===== src/rtl/video_pkg.sv =====
// Shared types and address constants for the video bus arbiter slice:
// PPU mode encoding, DMA FSM states, read-return source tags and the
// echo-remap helper used when the DMA source page is latched.
package video_pkg;

    typedef enum logic [1:0] {
        H_BLANK = 2'd0,
        V_BLANK = 2'd1,
        SCAN    = 2'd2,
        DRAW    = 2'd3
    } ppu_mode_t;

    typedef enum logic [1:0] {
        IDLE  = 2'd0,
        START = 2'd1,
        READ  = 2'd2,
        WRITE = 2'd3
    } dma_state_t;

    // Which RAM a requester's read was issued to; selects rdata next cycle.
    typedef enum logic [1:0] {
        SRC_NONE = 2'd0,
        SRC_VRAM = 2'd1,
        SRC_OAM  = 2'd2
    } rd_src_t;

    localparam logic [15:0] VRAM_BASE  = 16'h8000;
    localparam logic [15:0] VRAM_END   = 16'h9FFF;
    localparam logic [15:0] OAM_BASE   = 16'hFE00;
    localparam logic [15:0] OAM_END    = 16'hFE9F;
    localparam logic [15:0] DMA_REG    = 16'hFF46;
    localparam logic [7:0]  ECHO_LIMIT = 8'hDF;

    // Pages above DF are echo RAM; fold them back onto C0-DF.
    function automatic logic [7:0] dma_src_page(input logic [7:0] wdata);
        return (wdata > ECHO_LIMIT) ? (wdata - 8'h20) : wdata;
    endfunction

endpackage


===== src/rtl/video_bus_arbiter_if.sv =====
// Bundle of CPU, PPU, VRAM, OAM and DMA-source signals around the arbiter.
// master = the arbiter, slave = everything around it.
// Strobe semantics: every *_rd / *_wr is a single-cycle request with no
// back-pressure; read data returns on the cycle after the strobe.
interface video_bus_arbiter_if #(
    parameter int VRAM_AW = 13
);
    import video_pkg::*;

    logic [15:0]        cpu_addr;
    logic               cpu_rd;
    logic               cpu_wr;
    logic [7:0]         cpu_wdata;
    logic [7:0]         cpu_rdata;
    logic               cpu_dma_blocked;

    ppu_mode_t          ppu_mode;
    logic               ppu_rd;
    logic [15:0]        ppu_addr;
    logic [7:0]         ppu_rdata;

    logic [VRAM_AW-1:0] vram_addr;
    logic               vram_rd;
    logic               vram_wr;
    logic [7:0]         vram_wdata;
    logic [7:0]         vram_rdata;

    logic [7:0]         oam_addr;
    logic               oam_rd;
    logic               oam_wr;
    logic [7:0]         oam_wdata;
    logic [7:0]         oam_rdata;

    logic [15:0]        dma_src_addr;
    logic               dma_src_rd;
    logic [7:0]         dma_src_rdata;
    logic               dma_active;
    dma_state_t         dma_state;

    modport master (
        input  cpu_addr, cpu_rd, cpu_wr, cpu_wdata, ppu_mode, ppu_rd, ppu_addr,
               vram_rdata, oam_rdata, dma_src_rdata,
        output cpu_rdata, cpu_dma_blocked, ppu_rdata, vram_addr, vram_rd, vram_wr,
               vram_wdata, oam_addr, oam_rd, oam_wr, oam_wdata, dma_src_addr,
               dma_src_rd, dma_active, dma_state
    );

    modport slave (
        output cpu_addr, cpu_rd, cpu_wr, cpu_wdata, ppu_mode, ppu_rd, ppu_addr,
               vram_rdata, oam_rdata, dma_src_rdata,
        input  cpu_rdata, cpu_dma_blocked, ppu_rdata, vram_addr, vram_rd, vram_wr,
               vram_wdata, oam_addr, oam_rd, oam_wr, oam_wdata, dma_src_addr,
               dma_src_rd, dma_active, dma_state
    );

endinterface


===== src/rtl/video_bus_arbiter_oam_dma_engine.sv =====
// OAM DMA engine: copies OAM_BYTES bytes from page src_hi into OAM.
// Sequence is START (one idle cycle) then READ/WRITE pairs per byte.
// All outputs are registered; a new start restarts from idx 0 in any state.
module oam_dma_engine
    import video_pkg::*;
#(
    parameter int OAM_BYTES = 160
) (
    input  logic        clk,
    input  logic        rst,
    input  logic        start,
    input  logic [7:0]  start_data,
    output logic        active,
    output logic [15:0] src_addr,
    output logic        src_rd,
    output logic        oam_wr,
    output logic [7:0]  oam_addr,
    output dma_state_t  state
);
    localparam logic [7:0] LAST_IDX = 8'(OAM_BYTES - 1);

    dma_state_t  state_q, state_d;
    logic [7:0]  idx_q, idx_d;
    logic [7:0]  src_hi_q, src_hi_d;
    logic        active_q, active_d;
    logic [15:0] src_addr_q, src_addr_d;
    logic        src_rd_q, src_rd_d;
    logic        oam_wr_q, oam_wr_d;
    logic [7:0]  oam_addr_q, oam_addr_d;

    // Next state and next registered outputs; strobes are one-cycle pulses.
    always_comb begin
        state_d    = state_q;
        idx_d      = idx_q;
        src_hi_d   = src_hi_q;
        active_d   = active_q;
        src_addr_d = src_addr_q;
        oam_addr_d = oam_addr_q;
        src_rd_d   = 1'b0;
        oam_wr_d   = 1'b0;
        if (start) begin
            state_d  = START;
            idx_d    = 8'd0;
            src_hi_d = dma_src_page(start_data);
            active_d = 1'b1;
        end else begin
            case (state_q)
                START: begin
                    state_d    = READ;
                    src_rd_d   = 1'b1;
                    src_addr_d = {src_hi_q, idx_q};
                end
                READ: begin
                    state_d    = WRITE;
                    oam_wr_d   = 1'b1;
                    oam_addr_d = idx_q;
                end
                WRITE: begin
                    if (idx_q == LAST_IDX) begin
                        state_d  = IDLE;
                        active_d = 1'b0;
                    end else begin
                        idx_d      = idx_q + 8'd1;
                        state_d    = READ;
                        src_rd_d   = 1'b1;
                        src_addr_d = {src_hi_q, idx_d};
                    end
                end
                default: state_d = IDLE;
            endcase
        end
    end

    // FSM and output registers; reset abandons any transfer in flight.
    always_ff @(posedge clk) begin
        if (rst) begin
            state_q    <= IDLE;
            idx_q      <= 8'd0;
            src_hi_q   <= 8'd0;
            active_q   <= 1'b0;
            src_addr_q <= 16'd0;
            src_rd_q   <= 1'b0;
            oam_wr_q   <= 1'b0;
            oam_addr_q <= 8'd0;
        end else begin
            state_q    <= state_d;
            idx_q      <= idx_d;
            src_hi_q   <= src_hi_d;
            active_q   <= active_d;
            src_addr_q <= src_addr_d;
            src_rd_q   <= src_rd_d;
            oam_wr_q   <= oam_wr_d;
            oam_addr_q <= oam_addr_d;
        end
    end

    assign active   = active_q;
    assign src_addr = src_addr_q;
    assign src_rd   = src_rd_q;
    assign oam_wr   = oam_wr_q;
    assign oam_addr = oam_addr_q;
    assign state    = state_q;

endmodule


===== src/rtl/video_bus_arbiter.sv =====
// Video bus arbiter: shares VRAM and OAM between CPU, PPU and OAM DMA.
// OAM priority is DMA > PPU > CPU; VRAM priority is PPU > CPU.
// Optional macro VIDEO_MODE_LOCK_EN adds PPU-mode based CPU lockout
// (no VRAM in DRAW, no OAM in SCAN/DRAW); without it the CPU only loses
// to a same-cycle PPU request or to DMA.
module video_bus_arbiter
    import video_pkg::*;
#(
    parameter int OAM_BYTES = 160,
    parameter int VRAM_AW   = 13
) (
    input logic                 clk,
    input logic                 rst,
    video_bus_arbiter_if.master bus
);
    logic        dma_start;
    logic        dma_active;
    logic [15:0] dma_src_addr;
    logic        dma_src_rd;
    logic        dma_oam_wr;
    logic [7:0]  dma_oam_addr;
    dma_state_t  dma_state;

    logic cpu_req, cpu_in_vram, cpu_in_oam;
    logic ppu_in_vram, ppu_in_oam;
    logic ppu_vram_gnt, ppu_oam_gnt;
    logic cpu_vram_ok, cpu_oam_ok;
    logic cpu_vram_gnt, cpu_oam_gnt;

    rd_src_t cpu_tag_q, cpu_tag_d;
    rd_src_t ppu_tag_q, ppu_tag_d;

    assign dma_start = bus.cpu_wr && (bus.cpu_addr == DMA_REG);

    oam_dma_engine #(.OAM_BYTES(OAM_BYTES)) u_dma (
        .clk        (clk),
        .rst        (rst),
        .start      (dma_start),
        .start_data (bus.cpu_wdata),
        .active     (dma_active),
        .src_addr   (dma_src_addr),
        .src_rd     (dma_src_rd),
        .oam_wr     (dma_oam_wr),
        .oam_addr   (dma_oam_addr),
        .state      (dma_state)
    );

    assign cpu_req     = !rst && (bus.cpu_rd || bus.cpu_wr);
    assign cpu_in_vram = (bus.cpu_addr >= VRAM_BASE) && (bus.cpu_addr <= VRAM_END);
    assign cpu_in_oam  = (bus.cpu_addr >= OAM_BASE) && (bus.cpu_addr <= OAM_END);
    assign ppu_in_vram = (bus.ppu_addr >= VRAM_BASE) && (bus.ppu_addr <= VRAM_END);
    assign ppu_in_oam  = (bus.ppu_addr >= OAM_BASE) && (bus.ppu_addr <= OAM_END);

    // PPU always wins its RAM, except OAM which belongs to DMA while active.
    assign ppu_vram_gnt = !rst && bus.ppu_rd && ppu_in_vram;
    assign ppu_oam_gnt  = !rst && bus.ppu_rd && ppu_in_oam && !dma_active;

`ifdef VIDEO_MODE_LOCK_EN
    assign cpu_vram_ok = (bus.ppu_mode != DRAW);
    assign cpu_oam_ok  = (bus.ppu_mode == H_BLANK) || (bus.ppu_mode == V_BLANK);
`else
    assign cpu_vram_ok = 1'b1;
    assign cpu_oam_ok  = 1'b1;
`endif

    assign cpu_vram_gnt = cpu_req && cpu_in_vram && cpu_vram_ok && !ppu_vram_gnt;
    assign cpu_oam_gnt  = cpu_req && cpu_in_oam && cpu_oam_ok && !dma_active
                          && !ppu_oam_gnt;

    // VRAM port mux: PPU first, then CPU.
    always_comb begin
        bus.vram_addr  = '0;
        bus.vram_rd    = 1'b0;
        bus.vram_wr    = 1'b0;
        bus.vram_wdata = 8'h00;
        if (ppu_vram_gnt) begin
            bus.vram_addr = VRAM_AW'(bus.ppu_addr - VRAM_BASE);
            bus.vram_rd   = 1'b1;
        end else if (cpu_vram_gnt) begin
            bus.vram_addr  = VRAM_AW'(bus.cpu_addr - VRAM_BASE);
            bus.vram_rd    = bus.cpu_rd;
            bus.vram_wr    = bus.cpu_wr;
            bus.vram_wdata = bus.cpu_wdata;
        end
    end

    // OAM port mux: DMA write, then PPU read, then CPU.
    always_comb begin
        bus.oam_addr  = 8'h00;
        bus.oam_rd    = 1'b0;
        bus.oam_wr    = 1'b0;
        bus.oam_wdata = 8'h00;
        if (dma_oam_wr) begin
            bus.oam_addr  = dma_oam_addr;
            bus.oam_wr    = 1'b1;
            bus.oam_wdata = bus.dma_src_rdata;
        end else if (ppu_oam_gnt) begin
            bus.oam_addr = bus.ppu_addr[7:0];
            bus.oam_rd   = 1'b1;
        end else if (cpu_oam_gnt) begin
            bus.oam_addr  = bus.cpu_addr[7:0];
            bus.oam_rd    = bus.cpu_rd;
            bus.oam_wr    = bus.cpu_wr;
            bus.oam_wdata = bus.cpu_wdata;
        end
    end

    // Tag each granted read with the RAM it went to.
    always_comb begin
        cpu_tag_d = SRC_NONE;
        ppu_tag_d = SRC_NONE;
        if (bus.cpu_rd && cpu_vram_gnt)     cpu_tag_d = SRC_VRAM;
        else if (bus.cpu_rd && cpu_oam_gnt) cpu_tag_d = SRC_OAM;
        if (ppu_vram_gnt)                   ppu_tag_d = SRC_VRAM;
        else if (ppu_oam_gnt)               ppu_tag_d = SRC_OAM;
    end

    // Read-return tag registers.
    always_ff @(posedge clk) begin
        if (rst) begin
            cpu_tag_q <= SRC_NONE;
            ppu_tag_q <= SRC_NONE;
        end else begin
            cpu_tag_q <= cpu_tag_d;
            ppu_tag_q <= ppu_tag_d;
        end
    end

    // Return data; denied or unmapped reads see FF.
    always_comb begin
        bus.cpu_rdata = 8'hFF;
        bus.ppu_rdata = 8'hFF;
        case (cpu_tag_q)
            SRC_VRAM: bus.cpu_rdata = bus.vram_rdata;
            SRC_OAM:  bus.cpu_rdata = bus.oam_rdata;
            default:  bus.cpu_rdata = 8'hFF;
        endcase
        case (ppu_tag_q)
            SRC_VRAM: bus.ppu_rdata = bus.vram_rdata;
            SRC_OAM:  bus.ppu_rdata = bus.oam_rdata;
            default:  bus.ppu_rdata = 8'hFF;
        endcase
    end

    assign bus.dma_active      = dma_active;
    assign bus.cpu_dma_blocked = dma_active;
    assign bus.dma_src_addr    = dma_src_addr;
    assign bus.dma_src_rd      = dma_src_rd;
    assign bus.dma_state       = dma_state;

endmodule


===== src/flat_wrapper.sv =====
// flat-port wrapper written by rule: the top's interface ports become plain ports
module video_bus_arbiter_flat import video_pkg::*;
#(
    parameter int OAM_BYTES = 160,
    parameter int VRAM_AW   = 13
)
  (clk, rst, bus_cpu_addr, bus_cpu_rd, bus_cpu_wr, bus_cpu_wdata, bus_ppu_mode, bus_ppu_rd, bus_ppu_addr, bus_vram_rdata, bus_oam_rdata, bus_dma_src_rdata, bus_cpu_rdata, bus_cpu_dma_blocked, bus_ppu_rdata, bus_vram_addr, bus_vram_rd, bus_vram_wr, bus_vram_wdata, bus_oam_addr, bus_oam_rd, bus_oam_wr, bus_oam_wdata, bus_dma_src_addr, bus_dma_src_rd, bus_dma_active, bus_dma_state);
  video_bus_arbiter_if #(.VRAM_AW(VRAM_AW)) bus_i ();
  input logic clk;
  input logic rst;
  input wire logic [$bits(bus_i.cpu_addr)-1:0] bus_cpu_addr;
  input wire logic [$bits(bus_i.cpu_rd)-1:0] bus_cpu_rd;
  input wire logic [$bits(bus_i.cpu_wr)-1:0] bus_cpu_wr;
  input wire logic [$bits(bus_i.cpu_wdata)-1:0] bus_cpu_wdata;
  input wire logic [$bits(bus_i.ppu_mode)-1:0] bus_ppu_mode;
  input wire logic [$bits(bus_i.ppu_rd)-1:0] bus_ppu_rd;
  input wire logic [$bits(bus_i.ppu_addr)-1:0] bus_ppu_addr;
  input wire logic [$bits(bus_i.vram_rdata)-1:0] bus_vram_rdata;
  input wire logic [$bits(bus_i.oam_rdata)-1:0] bus_oam_rdata;
  input wire logic [$bits(bus_i.dma_src_rdata)-1:0] bus_dma_src_rdata;
  output wire logic [$bits(bus_i.cpu_rdata)-1:0] bus_cpu_rdata;
  output wire logic [$bits(bus_i.cpu_dma_blocked)-1:0] bus_cpu_dma_blocked;
  output wire logic [$bits(bus_i.ppu_rdata)-1:0] bus_ppu_rdata;
  output wire logic [$bits(bus_i.vram_addr)-1:0] bus_vram_addr;
  output wire logic [$bits(bus_i.vram_rd)-1:0] bus_vram_rd;
  output wire logic [$bits(bus_i.vram_wr)-1:0] bus_vram_wr;
  output wire logic [$bits(bus_i.vram_wdata)-1:0] bus_vram_wdata;
  output wire logic [$bits(bus_i.oam_addr)-1:0] bus_oam_addr;
  output wire logic [$bits(bus_i.oam_rd)-1:0] bus_oam_rd;
  output wire logic [$bits(bus_i.oam_wr)-1:0] bus_oam_wr;
  output wire logic [$bits(bus_i.oam_wdata)-1:0] bus_oam_wdata;
  output wire logic [$bits(bus_i.dma_src_addr)-1:0] bus_dma_src_addr;
  output wire logic [$bits(bus_i.dma_src_rd)-1:0] bus_dma_src_rd;
  output wire logic [$bits(bus_i.dma_active)-1:0] bus_dma_active;
  output wire logic [$bits(bus_i.dma_state)-1:0] bus_dma_state;
  assign bus_i.cpu_addr = bus_cpu_addr;
  assign bus_i.cpu_rd = bus_cpu_rd;
  assign bus_i.cpu_wr = bus_cpu_wr;
  assign bus_i.cpu_wdata = bus_cpu_wdata;
  assign bus_i.ppu_mode = bus_ppu_mode;
  assign bus_i.ppu_rd = bus_ppu_rd;
  assign bus_i.ppu_addr = bus_ppu_addr;
  assign bus_i.vram_rdata = bus_vram_rdata;
  assign bus_i.oam_rdata = bus_oam_rdata;
  assign bus_i.dma_src_rdata = bus_dma_src_rdata;
  assign bus_cpu_rdata = bus_i.cpu_rdata;
  assign bus_cpu_dma_blocked = bus_i.cpu_dma_blocked;
  assign bus_ppu_rdata = bus_i.ppu_rdata;
  assign bus_vram_addr = bus_i.vram_addr;
  assign bus_vram_rd = bus_i.vram_rd;
  assign bus_vram_wr = bus_i.vram_wr;
  assign bus_vram_wdata = bus_i.vram_wdata;
  assign bus_oam_addr = bus_i.oam_addr;
  assign bus_oam_rd = bus_i.oam_rd;
  assign bus_oam_wr = bus_i.oam_wr;
  assign bus_oam_wdata = bus_i.oam_wdata;
  assign bus_dma_src_addr = bus_i.dma_src_addr;
  assign bus_dma_src_rd = bus_i.dma_src_rd;
  assign bus_dma_active = bus_i.dma_active;
  assign bus_dma_state = bus_i.dma_state;
  video_bus_arbiter #(.OAM_BYTES(OAM_BYTES), .VRAM_AW(VRAM_AW)) u_core (.clk(clk), .rst(rst), .bus(bus_i));
endmodule

===== config.mk =====
export PLATFORM = ihp-sg13g2
export DESIGN_NAME = video_bus_arbiter_flat
export DESIGN_NICKNAME = d
export VERILOG_FILES = /design/src/rtl/video_pkg.sv /design/src/rtl/video_bus_arbiter_if.sv /design/src/rtl/video_bus_arbiter_oam_dma_engine.sv /design/src/rtl/video_bus_arbiter.sv /design/src/flat_wrapper.sv
export SDC_FILE = /design/constraint.sdc
export NUM_CORES = 1
export LEC_CHECK = 0
export ABC_AREA = 1
export BUFFER_PORTS_ARGS = -buffer_cell sg13g2_buf_2
export CAP_MARGIN = 40
export CORE_AREA = 18 18 131 134
export CTS_CLUSTER_SIZE = 5
export DETAILED_ROUTE_END_ITERATION = 12
export DIE_AREA = 0 0 149 152
export GPL_ROUTABILITY_DRIVEN = 0
export PLACE_DENSITY = 0.77
export SETUP_SLACK_MARGIN = 0.3
export SLEW_MARGIN = 15
export SYNTH_ARGS = -nofsm -noshare
export SYNTH_HDL_FRONTEND = slang
export SYNTH_SLANG_ARGS = --single-unit

===== constraint.sdc =====
create_clock -name clk -period 1.1 [get_ports clk]
set_input_delay 0.055 -clock clk [delete_from_list [all_inputs] [get_ports clk]]
set_output_delay 0.055 -clock clk [all_outputs]
set_load 0.03 [all_outputs]

# After elaboration in Yosys (flattened, before gate mapping)
# Index checks and enable logic that the tools add are counted.
[op_classes]
add_sub_neg = 4
eq_ne = 10
n_reduce_logical = 32
bitwise_logic = 2
muxes = 38
magnitude_cmp = 9
[ops]
columns = ["cell", "n"]
rows = [
  ["$mux 8", 9],
  ["$ge 16x16->1 const B", 4],
  ["$le 16x16->1 const B", 4],
  ["$pmux 16 s2", 1],
  ["$pmux 8 s2", 2],
  ["$mux 13", 2],
  ["$sub 13x1->13 const B", 2],
  ["$mux 1", 18],
  ["$logic_and 1x1->1", 17],
  ["$eq 16x16->1 const B", 1],
  ["$mux 16", 1],
  ["$add 8x1->8 const B", 1],
  ["$eq 2x2->1 const B", 4],
  ["$eq 8x8->1 const B", 1],
  ["$gt 8x8->1 const B", 1],
  ["$sub 8x6->8 const B", 1],
  ["$eq 2x1->1 const B", 3],
  ["$mux 2", 3],
  ["$pmux 2 s3", 1],
  ["$reduce_and 2->1", 3],
  ["$reduce_bool 2->1", 3],
  ["$reduce_or 2->1", 3],
  ["$logic_not 1->1", 4],
  ["$reduce_and 3->1", 1],
  ["other kinds (4)", 5],
]
[word_totals]
ff_bits = 49
out_inout_bits = 78
word_cells = 108

# Logic depth before layout (Yosys ltp)
# Gate-level depths: netlist (run 1).
[logic_depth]
ltp_word = 9
mapped_depth = 11

# Cells and area by module
# Synthesis (run 1) repeated with hierarchy kept, for this count alone.
[hier_totals]
cells_unflattened = 438
area_unflattened_um2 = 5629.4
[by_module_without_submodules]
columns = ["mod", "area_each_um2", "cells_per_inst", "n_inst"]
rows = [
  ["oam_dma_engine", 3703.1, 224, 1],
  ["video_bus_arbiter", 1926.3, 214, 1],
]

# Least setup slack after synthesis (run 1)
# OpenSTA, ideal clock, no wires.
[synth_path]
path_type = "reg-to-reg"
from = "register u_core.u_dma.idx_q[1]"
to = "register u_core.u_dma.src_addr_q[11], in the netlist u_core.u_dma.src_addr[11]"
arrival_time_ns = 1.020
setup_ns = 0.127
required_ns = 0.973
path_slack_ns = -0.047
path_stages_with_launch = 9
path_buffers = 2
path_cell_list = "dfrbpq_1 nand3_1 nor3_2 nand3_1 nand3_1 buf_8 buf_16 nor2_2 nor3_2"
[synth_between]
elab_chain_len = 3
[synth_rtl]
columns = ["element", "line", "text"]
rows = [
  ["start, declared", "video_bus_arbiter_oam_dma_engine.sv:23", "logic [7:0] idx_q, idx_d;"],
  ["start signal, assigned", "video_bus_arbiter_oam_dma_engine.sv:87", "idx_q <= idx_d;"],
  ["$eq 8x8->1", "video_bus_arbiter_oam_dma_engine.sv:59", "if (idx_q == LAST_IDX) begin"],
  ["$ne 2x2->1 (no source line)", "--", ""],
  ["$reduce_and 3->1 (no source line)", "--", ""],
  ["end signal, assigned", "video_bus_arbiter_oam_dma_engine.sv:90", "src_addr_q <= src_addr_d;"],
  ["end, declared", "video_bus_arbiter_oam_dma_engine.sv:26", "logic [15:0] src_addr_q, src_addr_d;"],
]
# No other way between the ends.
# A chain may end at the register's enable or synchronous reset.

# Final worst setup path (run 1)
[layout_path]
from = "register u_core.u_dma.active_q, in the netlist u_core.u_dma.active"
to = "output port bus_oam_addr[1]"
[layout_between]
elab_chain_len = 7
[layout_rtl]
columns = ["element", "line", "text"]
rows = [
  ["start, declared", "video_bus_arbiter_oam_dma_engine.sv:25", "logic active_q, active_d;"],
  ["start signal, assigned", "video_bus_arbiter_oam_dma_engine.sv:89", "active_q <= active_d;"],
  ["$logic_not 1->1 (*)", "video_bus_arbiter.sv:56, video_bus_arbiter.sv:67", ""],
  ["$logic_and 1x1->1", "video_bus_arbiter.sv:56", "assign ppu_oam_gnt = !rst && bus.ppu_rd && ppu_in_oam && !dma_active;"],
  ["$logic_not 1->1", "video_bus_arbiter.sv:68", "&& !ppu_oam_gnt;"],
  ["$logic_and 1x1->1", "video_bus_arbiter.sv:68", ""],
  ["$mux 8", "video_bus_arbiter.sv:100", "end else if (cpu_oam_gnt) begin"],
  ["$mux 8 (*)", "video_bus_arbiter.sv:97", "end else if (ppu_oam_gnt) begin"],
  ["$mux 8 (*)", "video_bus_arbiter.sv:93", "if (dma_oam_wr) begin"],
  ["end, declared", "flat_wrapper.sv:28", "output wire logic [$bits(bus_i.oam_addr)-1:0] bus_oam_addr;"],
]
# Mark *: on every way between the ends. The rest lies on a longest branch, timed or not.

==> impl_metrics.json, run 1 <==
{
  "max_slew.worst_pin.slew_ns": 0.279,
  "dp_cells": 649,
  "crit_buf_inv": 4,
  "synthesis.instances": 428,
  "number_of_rows_created_at_floorplan": 30,
  "grt_util_all_layers_pct": 9.25,
  "fmax_ghz": 0.794,
  "drt_first_pass_iters": 5,
  "slew_violations": 0,
  "drt-wirelength-per-cell_um": 23.7,
  "finClkSkew_ns": 0.00819,
  "area_of_the_die_mm2": 0.0226,
  "floorplan.tapcells": 0,
  "core_area_mm2": 0.0127,
  "worst-endpoint-required_ns": 1.04,
  "synthesis.area_mm2": 0.00562,
  "grt_setup_unrepaired": "yes",
  "cts_max_level": 3,
  "antenna-diode-count": 0,
  "number_of_global_route_vias_before_repair": 3495,
  "cts.sinks": 49,
  "crit_slowest_cell": "sg13g2_dfrbpq_2",
  "final_layout_size_suffix_gt1_share_pct": 44.7,
  "maxSlewHeadroom_pct": 88.9,
  "synth_seq_cells": 49,
  "max-vdd-ir-drop_uv": 6500,
  "ant_nets": 0,
  "cp_cell_sequence": "inv_2 -> nand3_1 -> nor3_2 -> inv_2 -> buf_4 -> nand3_1 -> a22oi_1 -> buf_2",
  "pins_over_their_fanout_limit": 0,
  "synth.top_cell.area_share_pct": 42.7,
  "initial_utilization_pct": 44.2,
  "tritoncts": "built",
  "via_count": 3781,
  "critical-path-max-stage-delay_ns": 0.21,
  "ys_dominant_reg_cell": "sg13g2_dfrbpq_1",
  "io_buffer_count": 146,
  "crit_type": "flip-flop to output pin",
  "period_share_pct": 115,
  "die_h_um": 152,
  "netlist-cell-type-count": 24,
  "cts_buffers": 9,
  "leak_pwr_uw": 0.306,
  "setup.worst_path.start_class": "flip-flop",
  "cts_root_buffer": "sg13g2_buf_4",
  "drcViolationCount": 0,
  "synthesis.area_per_instance_um2": 13.1,
  "grt_first_pass_wirelength_mm": 23.9,
  "cts-root-to-sink-buffers": 2,
  "drt_wl_total_mm": 16.6,
  "clk_pin_slew_worst_paths_ns": 0.05,
  "cp_data_arrival_time_ns": 1.21,
  "die_x_um": 149,
  "crit_fanout": 8,
  "synth.top_cells.by_area": "sg13g2_dfrbpq_1 (43%), sg13g2_nand2_1 (8.1%), sg13g2_o21ai_1 (7.3%), sg13g2_inv_1 (6.6%), sg13g2_a21oi_1 (5.6%)",
  "finalWorstPathRequiredPeriod_ns": 1.26,
  "synth_top_cell_by_area": "sg13g2_dfrbpq_1",
  "kind_of_end_point_of_the_critical_path": "output pin",
  "crit_family": "buffers and inverters",
  "place.detailed.hpwl_mm": 12.7,
  "yosysSeqAreaShare_pct": 42.7,
  "hold_path.class": "primary input to flip-flop",
  "violated_checks": "setup timing",
  "pin_count": 149,
  "syn_to_final_growth_pct": 58.3,
  "outcome": "complete, but fails checks",
  "dr.first_iter.drc_count": 248,
  "vias_per_cell": 5.38,
  "num-nets-final": 769,
  "timing.final.hold_violations": 0,
  "synth_most_common_cell": "sg13g2_inv_1",
  "finalWorstSetupSlack_ns": -0.160,
  "ys.warnings.count": 1,
  "drv_cap": 0,
  "final-instance-count-excl-fill": 703,
  "grt_max_degree": 9,
  "pwr_density_cell_mw_per_mm2": 388,
  "final_util_pct": 69.9,
  "most_numerous_cell_types_in_the_synthesized_netlist": "sg13g2_inv_1 (68), sg13g2_nand2_1 (63), sg13g2_dfrbpq_1 (49)",
  "clk_latency_ns": 0.24,
  "grt_antenna_before_repair": 0,
  "globalRouteOverflowTotal": 0,
  "finalSetupViolations": 36
}
-- layer usage --
metal | global-route usage [%] | wire length, um
Metal5 | 0 | 31
Metal4 | 0.277 | 1100
Metal3 | 12.9 | 6400
Metal2 | 25.1 | 9110
-- cell families (layout without fill, tap and decap cells) --
kind of cell              Yosys count  after routing  share of synthesized area (%)
AOI/OAI and AO/OA                 104            104                           17.5
other                               1             49                          0.129
DFF                                49             49                           42.7
xor gates and xnor gates            2              2                          0.516
and+or+nand+nor                   186            186                           28.9
buffers and inverters              86            313                           10.2
-- repair_timing --
item / in CTS / in global routing
setup endpoints to repair: 91 / 101
pin swaps: 20 / 30
resized for setup: 73 / 56
gates cloned: 0 / 0
hold buffers: 0 / 1
setup buffers: 19 / 18
endpoints found under the hold margin: 0 / 1
-- final cells by class --
cell class | count | area [um^2]
clock buffer | 9 | 131
clock inverter | 7 | 38.1
fill | 645 | 3840
inverter | 68 | 419
multi-input combinational | 292 | 2970
sequential | 49 | 2420
tie | 49 | 356
timing repair buffer | 229 | 2570
-- state kept, by name, indices dropped and copies added, names as in the netlist --
signal,cells
u_core.cpu_tag_q,2
u_core.ppu_tag_q,2
u_core.u_dma.active,1
u_core.u_dma.idx_q,8
u_core.u_dma.oam_addr,8
u_core.u_dma.oam_wr,1
u_core.u_dma.src_addr,16
u_core.u_dma.src_hi_q,8
u_core.u_dma.src_rd,1
u_core.u_dma.state,2
-- path summary, 6_finish.rpt --
check             slack, ns  cells after the start                     start                        end
setup / recovery      -0.16                      8       u_core.u_dma.active            bus_oam_addr[1]
hold reg to reg        0.30                      2  u_core.u_dma.oam_addr[0]   u_core.u_dma.oam_addr[0]
hold / removal         0.02                      3          bus_cpu_wdata[5]   u_core.u_dma.src_hi_q[5]
setup reg to reg      -0.05                      8     u_core.u_dma.idx_q[0]  u_core.u_dma.src_addr[14]
-- through the flow --
step           power (uW)  hold WS (ns)  setup WS (ns)  cell area [um^2]  TNS [ns]
5_1_grt              3550       0.00427         -0.250              8900     -6.77
6_report             3450        0.0194         -0.160              8900     -3.10
3_5_place_dp         2690         0.246       -0.00641              7660   -0.0115
2_1_floorplan        2550         0.159        -0.0139              6200    -0.109
3_3_place_gp         2690         0.239         0.0219              7660         0
4_1_cts              3430       0.00465         -0.133              8410     -2.07
-- placed cells by master, fill, tap and decap left out, drive strengths merged --
| cell | synthesis | layout |
|---|---|---|
| nand2 | 65 | 65 |
| tiehi | 1 | 49 |
| a22oi | 24 | 24 |
| and3 | 1 | 1 |
| nand3 | 21 | 21 |
| nor2b | 14 | 14 |
| o21ai | 45 | 45 |
| xnor2 | 2 | 2 |
| nor2 | 54 | 54 |
| nand2b | 5 | 5 |
| inv | 68 | 75 |
| nand4 | 3 | 3 |
| dlygate4sd3 | 0 | 1 |
| nor3 | 22 | 22 |
| dfrbpq | 49 | 49 |
| buf | 18 | 237 |
| a21oi | 35 | 35 |
| or2 | 1 | 1 |
-- where the power goes --
group / internal, uW / total, uW / switching [uW]
combinational: 144 / 321 / 176
clock: 321 / 728 / 407
sequential: 2400 / 2400 / 0.496
total: 2870 / 3450 / 584
-- tightest hold or removal path, delay by kind of cell --
family,cells,cell delay [ns]
AO/OA/AOI/OAI,1,0.05
buffers and inverters,1,0.07
AND/OR/NAND/NOR,1,0.05
Power figures use the tool's default switching activity.
==> inputs of run 2 (changes only) <==
Settings changed: SYNTH_HIERARCHICAL set to 1.
==> impl_metrics.json, run 2 <==
{
  "outcome": "complete, but fails checks",
  "violated_checks": "setup timing",
  "die_h_um": 152,
  "synthesis.instances": 438,
  "crit_path_end": "bus_oam_addr[4]",
  "drcViolationCount": 0,
  "final_util_pct": 74.2,
  "largest_register_ffs": 16,
  "ant_nets": 0,
  "crit_slowest_cell": "sg13g2_dfrbpq_2",
  "clk_latency_ns": 0.23,
  "die_x_um": 149,
  "synthesis.area_mm2": 0.00563,
  "dr.first_iter.drc_count": 220,
  "drt_wl_total_mm": 17.1,
  "fmax_ghz": 0.832,
  "synth_top_cell_by_area": "sg13g2_dfrbpq_1",
  "slew_violations": 0,
  "critical-path-max-stage-delay_ns": 0.21,
  "finalWorstSetupSlack_ns": -0.102,
  "most_numerous_cell_types_in_the_synthesized_netlist": "sg13g2_inv_1 (66), sg13g2_nand2_1 (61), sg13g2_o21ai_1 (51)",
  "period_share_pct": 109,
  "timing.final.hold_violations": 0,
  "ys.warnings.count": 5,
  "setup.worst_path.start_class": "flip-flop",
  "fin_worst_hold_slack_ns": 0.0194,
  "grt_max_degree": 9,
  "pwr_density_cell_mw_per_mm2": 369,
  "finalWorstPathRequiredPeriod_ns": 1.20,
  "seq_power_share_pct": 68.8,
  "grt_first_pass_wirelength_mm": 25.2,
  "grt_util_all_layers_pct": 9.73,
  "syn_to_final_growth_pct": 67.9,
  "core_area_mm2": 0.0127,
  "grtUsagemetal3_pct": 13.5,
  "internal_power_uw": 2890,
  "hold_path.class": "primary input to flip-flop",
  "synth.top_cells.by_area": "sg13g2_dfrbpq_1 (43%), sg13g2_o21ai_1 (8.2%), sg13g2_a21oi_1 (8.1%), sg13g2_nand2_1 (7.9%), sg13g2_inv_1 (6.4%)",
  "post_synth_and_or_nand_nor_area_fraction_pct": 25.6,
  "crit_type": "flip-flop to output pin",
  "crit_fanout": 8,
  "max-vdd-ir-drop_uv": 6230,
  "finalSetupViolations": 29,
  "crit_family": "simple AND/OR/NAND/NOR gates",
  "power_frac_comb_pct": 10.2,
  "final_cell_mix": "sg13g2_buf_2 (132), sg13g2_inv_1 (66), sg13g2_buf_1 (56), sg13g2_o21ai_1 (51), sg13g2_tiehi (49)",
  "vias_per_cell": 5.27,
  "synth-compound-area-share_pct": 19.7,
  "num-nets-final": 795,
  "cp_data_arrival_time_ns": 1.15,
  "cts-root-to-sink-buffers": 2,
  "io_buffer_count": 146,
  "r2r_cells": 8,
  "critical_path_cell_count": 8,
  "worst-endpoint-required_ns": 1.04,
  "clock_power_share_pct": 21.0,
  "drv_cap": 0,
  "place.detailed.hpwl_mm": 13.1,
  "netlist-cell-type-count": 25,
  "cts_max_level": 3,
  "cts_buffers": 9,
  "kind_of_end_point_of_the_critical_path": "output pin",
  "destination_of_the_worst_register_to_register_timing_path": "u_core/u_dma/src_addr[4]",
  "max_slew.worst_pin.slew_ns": 0.275,
  "leak_pwr_uw": 0.288,
  "synth_seq_cells": 49,
  "top_usage_layer": "Metal2",
  "tritoncts": "built",
  "globalRouteOverflowTotal": 0,
  "cts.sinks": 49,
  "synth.top_cell.area_share_pct": 42.6,
  "grt_antenna_before_repair": 0,
  "cp_cell_sequence": "nor2_2 -> nand3_1 -> nor2_2 -> buf_2 -> buf_8 -> nand3_1 -> a21oi_2 -> buf_8",
  "synth_comb_area_leader": "simple AND/OR/NAND/NOR gates",
  "synth_most_common_cell": "sg13g2_inv_1",
  "synthesis.area_per_instance_um2": 12.9,
  "grt.metal4_usage_pct": 0.396,
  "number_of_global_route_vias_before_repair": 3691,
  "layout_commonest_cell": "sg13g2_buf_2",
  "switchingPower_uw": 599,
  "number_of_rows_created_at_floorplan": 30,
  "antenna-diode-count": 0,
  "yosysSeqAreaShare_pct": 42.6,
  "rr_startpoint": "u_core/u_dma/idx_q[1]",
  "ys_dominant_reg_cell": "sg13g2_dfrbpq_1",
  "pins_over_their_fanout_limit": 0,
  "floorplan.tapcells": 0,
  "synthXorXnorAreaFrac_pct": 0.516,
  "finClkSkew_ns": 0.00572,
  "maxSlewHeadroom_pct": 89.0,
  "synth.mux.area_fraction_pct": 0,
  "drt_first_pass_iters": 4,
  "clk_pin_slew_worst_paths_ns": 0.05,
  "via_count": 3839,
  "area_of_the_die_mm2": 0.0226,
  "initial_utilization_pct": 44.2,
  "startpoint": "u_core/u_dma/active",
  "drt-wirelength-per-cell_um": 23.5,
  "grt_setup_unrepaired": "yes",
  "use_metal2_pct": 26.4,
  "worst-r2r-setup-slack_ns": -0.03,
  "pin_count": 149,
  "power_switching_share_pct": 17.2,
  "crit_buf_inv": 3,
  "final_layout_size_suffix_gt1_share_pct": 42.8,
  "cts_root_buffer": "sg13g2_buf_4"
}
## run 2: cell types whose count changed after synthesis, moves of 6 or more
cell and change:
sg13g2_o21ai_1 +6, sg13g2_nor3_2 -7, sg13g2_a22oi_1 -6, sg13g2_nor2_2 -13, sg13g2_a21oi_1 +15, sg13g2_nor2b_1 +7
## run 2: repair_timing
action                                 CTS  global route
hold buffers                             0             2
gates resized for setup                121            40
setup buffers                           29            10
pin swaps                               32            23
setup endpoints to repair              101            97
endpoints found under the hold margin    0             2
## run 2: per-stage QoR
stage	setup slack, ns	instances	setup TNS [ns]	power (uW)	area [um^2]
detailed placement	-0.134	672	-2.89	2720	7780
finish	-0.102	729	-1.64	3490	9450
global route	-0.195	729	-4.05	3600	9450
CTS	-0.0991	717	-1.01	3480	9040
floorplan	-0.0107	485	-0.0107	2560	6150
global placement	-0.0462	672	-1.04	2710	7780
## run 2: worst min path at each step
stage	start	end	cells after the start
finish	bus_cpu_wdata[3]	u_core/u_dma/src_hi_q[3]	3
global route	bus_cpu_wdata[3]	u_core/u_dma/src_hi_q[3]	3
CTS	bus_cpu_wdata[4]	u_core/u_dma/src_hi_q[4]	3
global placement	bus_cpu_wdata[2]	u_core/u_dma/src_hi_q[2]	3
floorplan	bus_cpu_wdata[0]	u_core/u_dma/src_hi_q[0]	2
detailed placement	bus_cpu_wdata[4]	u_core/u_dma/src_hi_q[4]	3
## run 2: layout make-up
cell class	instances	area, um^2
Clock buffer	9	131
Clock inverter	7	38.1
Fill cell	592	3280
Inverter	75	492
Multi-Input combinational cell	295	2980
Sequential cell	49	2410
Tie cell	49	356
Timing Repair Buffer	245	3050
## run 2: power groups by stage
stage,clock (uW),sequential [uW],combinational [uW]
finish,733,2400,357
global route,822,2400,385
CTS,748,2400,333
detailed placement,0,2440,285
global placement,0,2440,278
floorplan,0,2440,127
## run 2: logic make-up (layout without fill, tap and decap cells)
kind of cell	Yosys count	count (layout)
compound gates	119	119
xor+xnor	2	2
buf+inv	92	336
flops	49	49
other cells	2	49
simple gates	174	174
## run 2: worst reg2reg max path: stages, from the launching register on
cell and delay [ns]:
sg13g2_dfrbpq_2 0.21, sg13g2_nand3_1 0.13, sg13g2_nor3_2 0.12, sg13g2_buf_2 0.12
sg13g2_buf_8 0.08, sg13g2_nor2_2 0.04, sg13g2_a22oi_1 0.15, sg13g2_nand2_1 0.09
sg13g2_nor2b_1 0.08
## run 2: layer usage
layer / wire length (um) / share of wire (%)
Metal2: 9770 / 57
Metal3: 6670 / 39
Metal4: 696 / 4.1
Metal5: 6 / 0.035
==> inputs of run 3 (changes only) <==
--- a/config.mk
+++ b/config.mk
@@ -10,8 +10,8 @@
 export CAP_MARGIN = 40
-export CORE_AREA = 18 18 131 134
+export CORE_AREA = 18 18 122 125
 export CTS_CLUSTER_SIZE = 5
 export DETAILED_ROUTE_END_ITERATION = 12
-export DIE_AREA = 0 0 149 152
+export DIE_AREA = 0 0 140 143
 export GPL_ROUTABILITY_DRIVEN = 0
-export PLACE_DENSITY = 0.77
+export PLACE_DENSITY = 0.86
 export SETUP_SLACK_MARGIN = 0.3
==> constraint.sdc (replaced) <==
create_clock -name clk -period 1.4 [get_ports clk]
set_input_delay 0.07 -clock clk [delete_from_list [all_inputs] [get_ports clk]]
set_output_delay 0.07 -clock clk [all_outputs]
set_load 0.01 [all_outputs]
==> impl_metrics.json, run 3 (same netlist as run 2, synthesis figures left out) <==
{
  "cts_max_level": 3,
  "drt_wl_total_mm": 16.2,
  "initial_utilization_pct": 51.3,
  "drcViolationCount": 0,
  "cts_buffers": 9,
  "finalSetupTns_ns": 0,
  "grt_util_all_layers_pct": 10.2,
  "die_x_um": 140,
  "drv_cap": 0,
  "num-nets-final": 765,
  "metal2Wirelength_mm": 8.23,
  "grt_antenna_before_repair": 0,
  "finClkSkew_ns": 0.00659,
  "setup.worst_path.start_class": "flip-flop",
  "number_of_rows_created_at_floorplan": 28,
  "area_of_the_die_mm2": 0.0200,
  "total_power_uw": 2660,
  "crit_slowest_cell": "sg13g2_dfrbpq_1",
  "dp_cells": 642,
  "min_from": "bus_cpu_wdata[3]",
  "drt_first_pass_iters": 4,
  "crit_family": "simple AND/OR/NAND/NOR gates",
  "globalRouteOverflowTotal": 0,
  "cp_cell_sequence": "nor3_2 -> nand3_1 -> nand2_2 -> buf_2 -> buf_8 -> a21oi_1 -> nor2b_1",
  "kind_of_end_point_of_the_critical_path": "flip-flop",
  "nFillCells": 518,
  "cts_root_buffer": "sg13g2_buf_4",
  "critical-path-max-stage-delay_ns": 0.27,
  "layout_commonest_cell": "sg13g2_buf_2",
  "dr.first_iter.drc_count": 314,
  "grt_setup_unrepaired": "yes",
  "fmax_ghz": 0.819,
  "drt-wirelength-per-cell_um": 23.2,
  "worst-r2r-setup-slack_ns": 0.18,
  "crit_buf_inv": 2,
  "ant_nets": 0,
  "largest_register_ffs": 16,
  "period_share_pct": 87.2,
  "finalWorstPathRequiredPeriod_ns": 1.22,
  "hold_path.class": "primary input to flip-flop",
  "grt_first_pass_wirelength_mm": 23.0,
  "wl_metal4_um": 816,
  "antenna-diode-count": 0,
  "die_h_um": 143,
  "slew_violations": 0,
  "crit_type": "flip-flop to flip-flop",
  "rr_startpoint": "u_core/u_dma/idx_q[5]",
  "timing.final.hold_violations": 0,
  "place.detailed.hpwl_mm": 12.4,
  "r2r_cells": 7,
  "floorplan.tapcells": 0,
  "pins_over_their_fanout_limit": 0,
  "hold_path_end": "u_core/u_dma/src_hi_q[3]",
  "core_area_mm2": 0.0110,
  "maxSlewHeadroom_pct": 89.9,
  "max-vdd-ir-drop_uv": 4050,
  "vias_per_cell": 5.43,
  "clk_pin_slew_worst_paths_ns": 0.05,
  "leak_pwr_uw": 0.223,
  "crit_fanout": 7,
  "final_cell_mix": "sg13g2_buf_2 (157), sg13g2_inv_1 (69), sg13g2_nand2_1 (53), sg13g2_o21ai_1 (51), sg13g2_tiehi (49)",
  "cp_data_arrival_time_ns": 1.34,
  "outcome": "finished clean",
  "max_slew.worst_pin.slew_ns": 0.253,
  "syn_to_final_growth_pct": 46.3,
  "number_of_global_route_vias_before_repair": 3589,
  "hold-path-cell-count": 3,
  "grt_max_degree": 9,
  "destination_of_the_worst_register_to_register_timing_path": "u_core/u_dma/src_addr[7]",
  "finalSetupViolations": 0,
  "final_layout_size_suffix_gt1_share_pct": 36.6,
  "via_count": 3793,
  "worst-endpoint-required_ns": 1.52,
  "tritoncts": "built",
  "clk_latency_ns": 0.23,
  "detailroute.wirelength.metal3_mm": 7.16,
  "pwr_density_cell_mw_per_mm2": 323,
  "pin_count": 149,
  "cts.sinks": 49,
  "final-instance-count-excl-fill": 699,
  "io_buffer_count": 146,
  "fin_worst_hold_slack_ns": 0.0282,
  "cts-root-to-sink-buffers": 2
}
run 3: changes by cell type in the layout (fill, tap and decap cells not counted), sizes merged:
cell,previous run,this run
buf,252,224
dlygate4sd3,2,0
run 3: per-stage QoR:
step	area, um^2	worst slack (ns)	util (%)
2_1_floorplan	5990	0.283	-
3_3_place_gp	7330	0.173	66.8
4_1_cts	7780	0.231	70.9
5_1_grt	8240	0.0913	75.1
6_report	8240	0.180	75.1
3_5_place_dp	7330	0.111	66.8
run 3: what timing repair did:
| action | 4_1_cts | 5_1_grt |
|---|---|---|
| setup buffers | 24 | 17 |
| resized for setup | 22 | 62 |
| setup endpoints to repair | 41 | 84 |
| pin swaps | 10 | 28 |
| hold buffers | 0 | 0 |
run 3: final cells by class:
class	instances	area [um^2]	area share, %
multi-input cells	295	2810	34.2
flip-flops and latches	49	2410	29.2
repair buffers	215	2040	24.8
inverters	75	450	5.46
tie cells	49	356	4.32
clock buffers	9	131	1.59
clock inverters	7	38.1	0.462
run 3: worst max path at each step:
stage / cells after the start / from / end / slack [ns]
after global routing: 8 / u_core/u_dma/idx_q[1] / u_core/u_dma/src_addr[1] / 0.09
after detailed placement: 10 / bus_cpu_addr[0] / u_core/u_dma/src_hi_q[5] / 0.11
after floorplan: 8 / u_core/u_dma/idx_q[0] / u_core/u_dma/src_addr[0] / 0.28
after CTS: 7 / u_core/u_dma/active / bus_oam_wdata[6] / 0.23
final: 7 / u_core/u_dma/idx_q[5] / u_core/u_dma/src_addr[7] / 0.18
after global placement: 10 / bus_cpu_addr[0] / u_core/u_dma/src_hi_q[5] / 0.17
run 3: report_power, final:
part / internal [uW] / switching, uW / total [uW]
combinational: 87.7 / 121 / 209
clock: 252 / 309 / 561
sequential: 1890 / 0.331 / 1890
total: 2230 / 431 / 2660
run 3: worst min-delay path, stage by stage:
cell	delay, ns
sg13g2_buf_2	0.07
sg13g2_inv_1	0.03
sg13g2_a21oi_1	0.06
run 3: layer usage:
layer | track usage (%) | up-vias | share of wire (%)
Metal1 | - | 1927 | -
Metal2 | 26.8 | 1712 | 51
Metal3 | 15.4 | 154 | 44
Metal4 | 0 | 0 | 5.0
Metal5 | 0 | - | 0
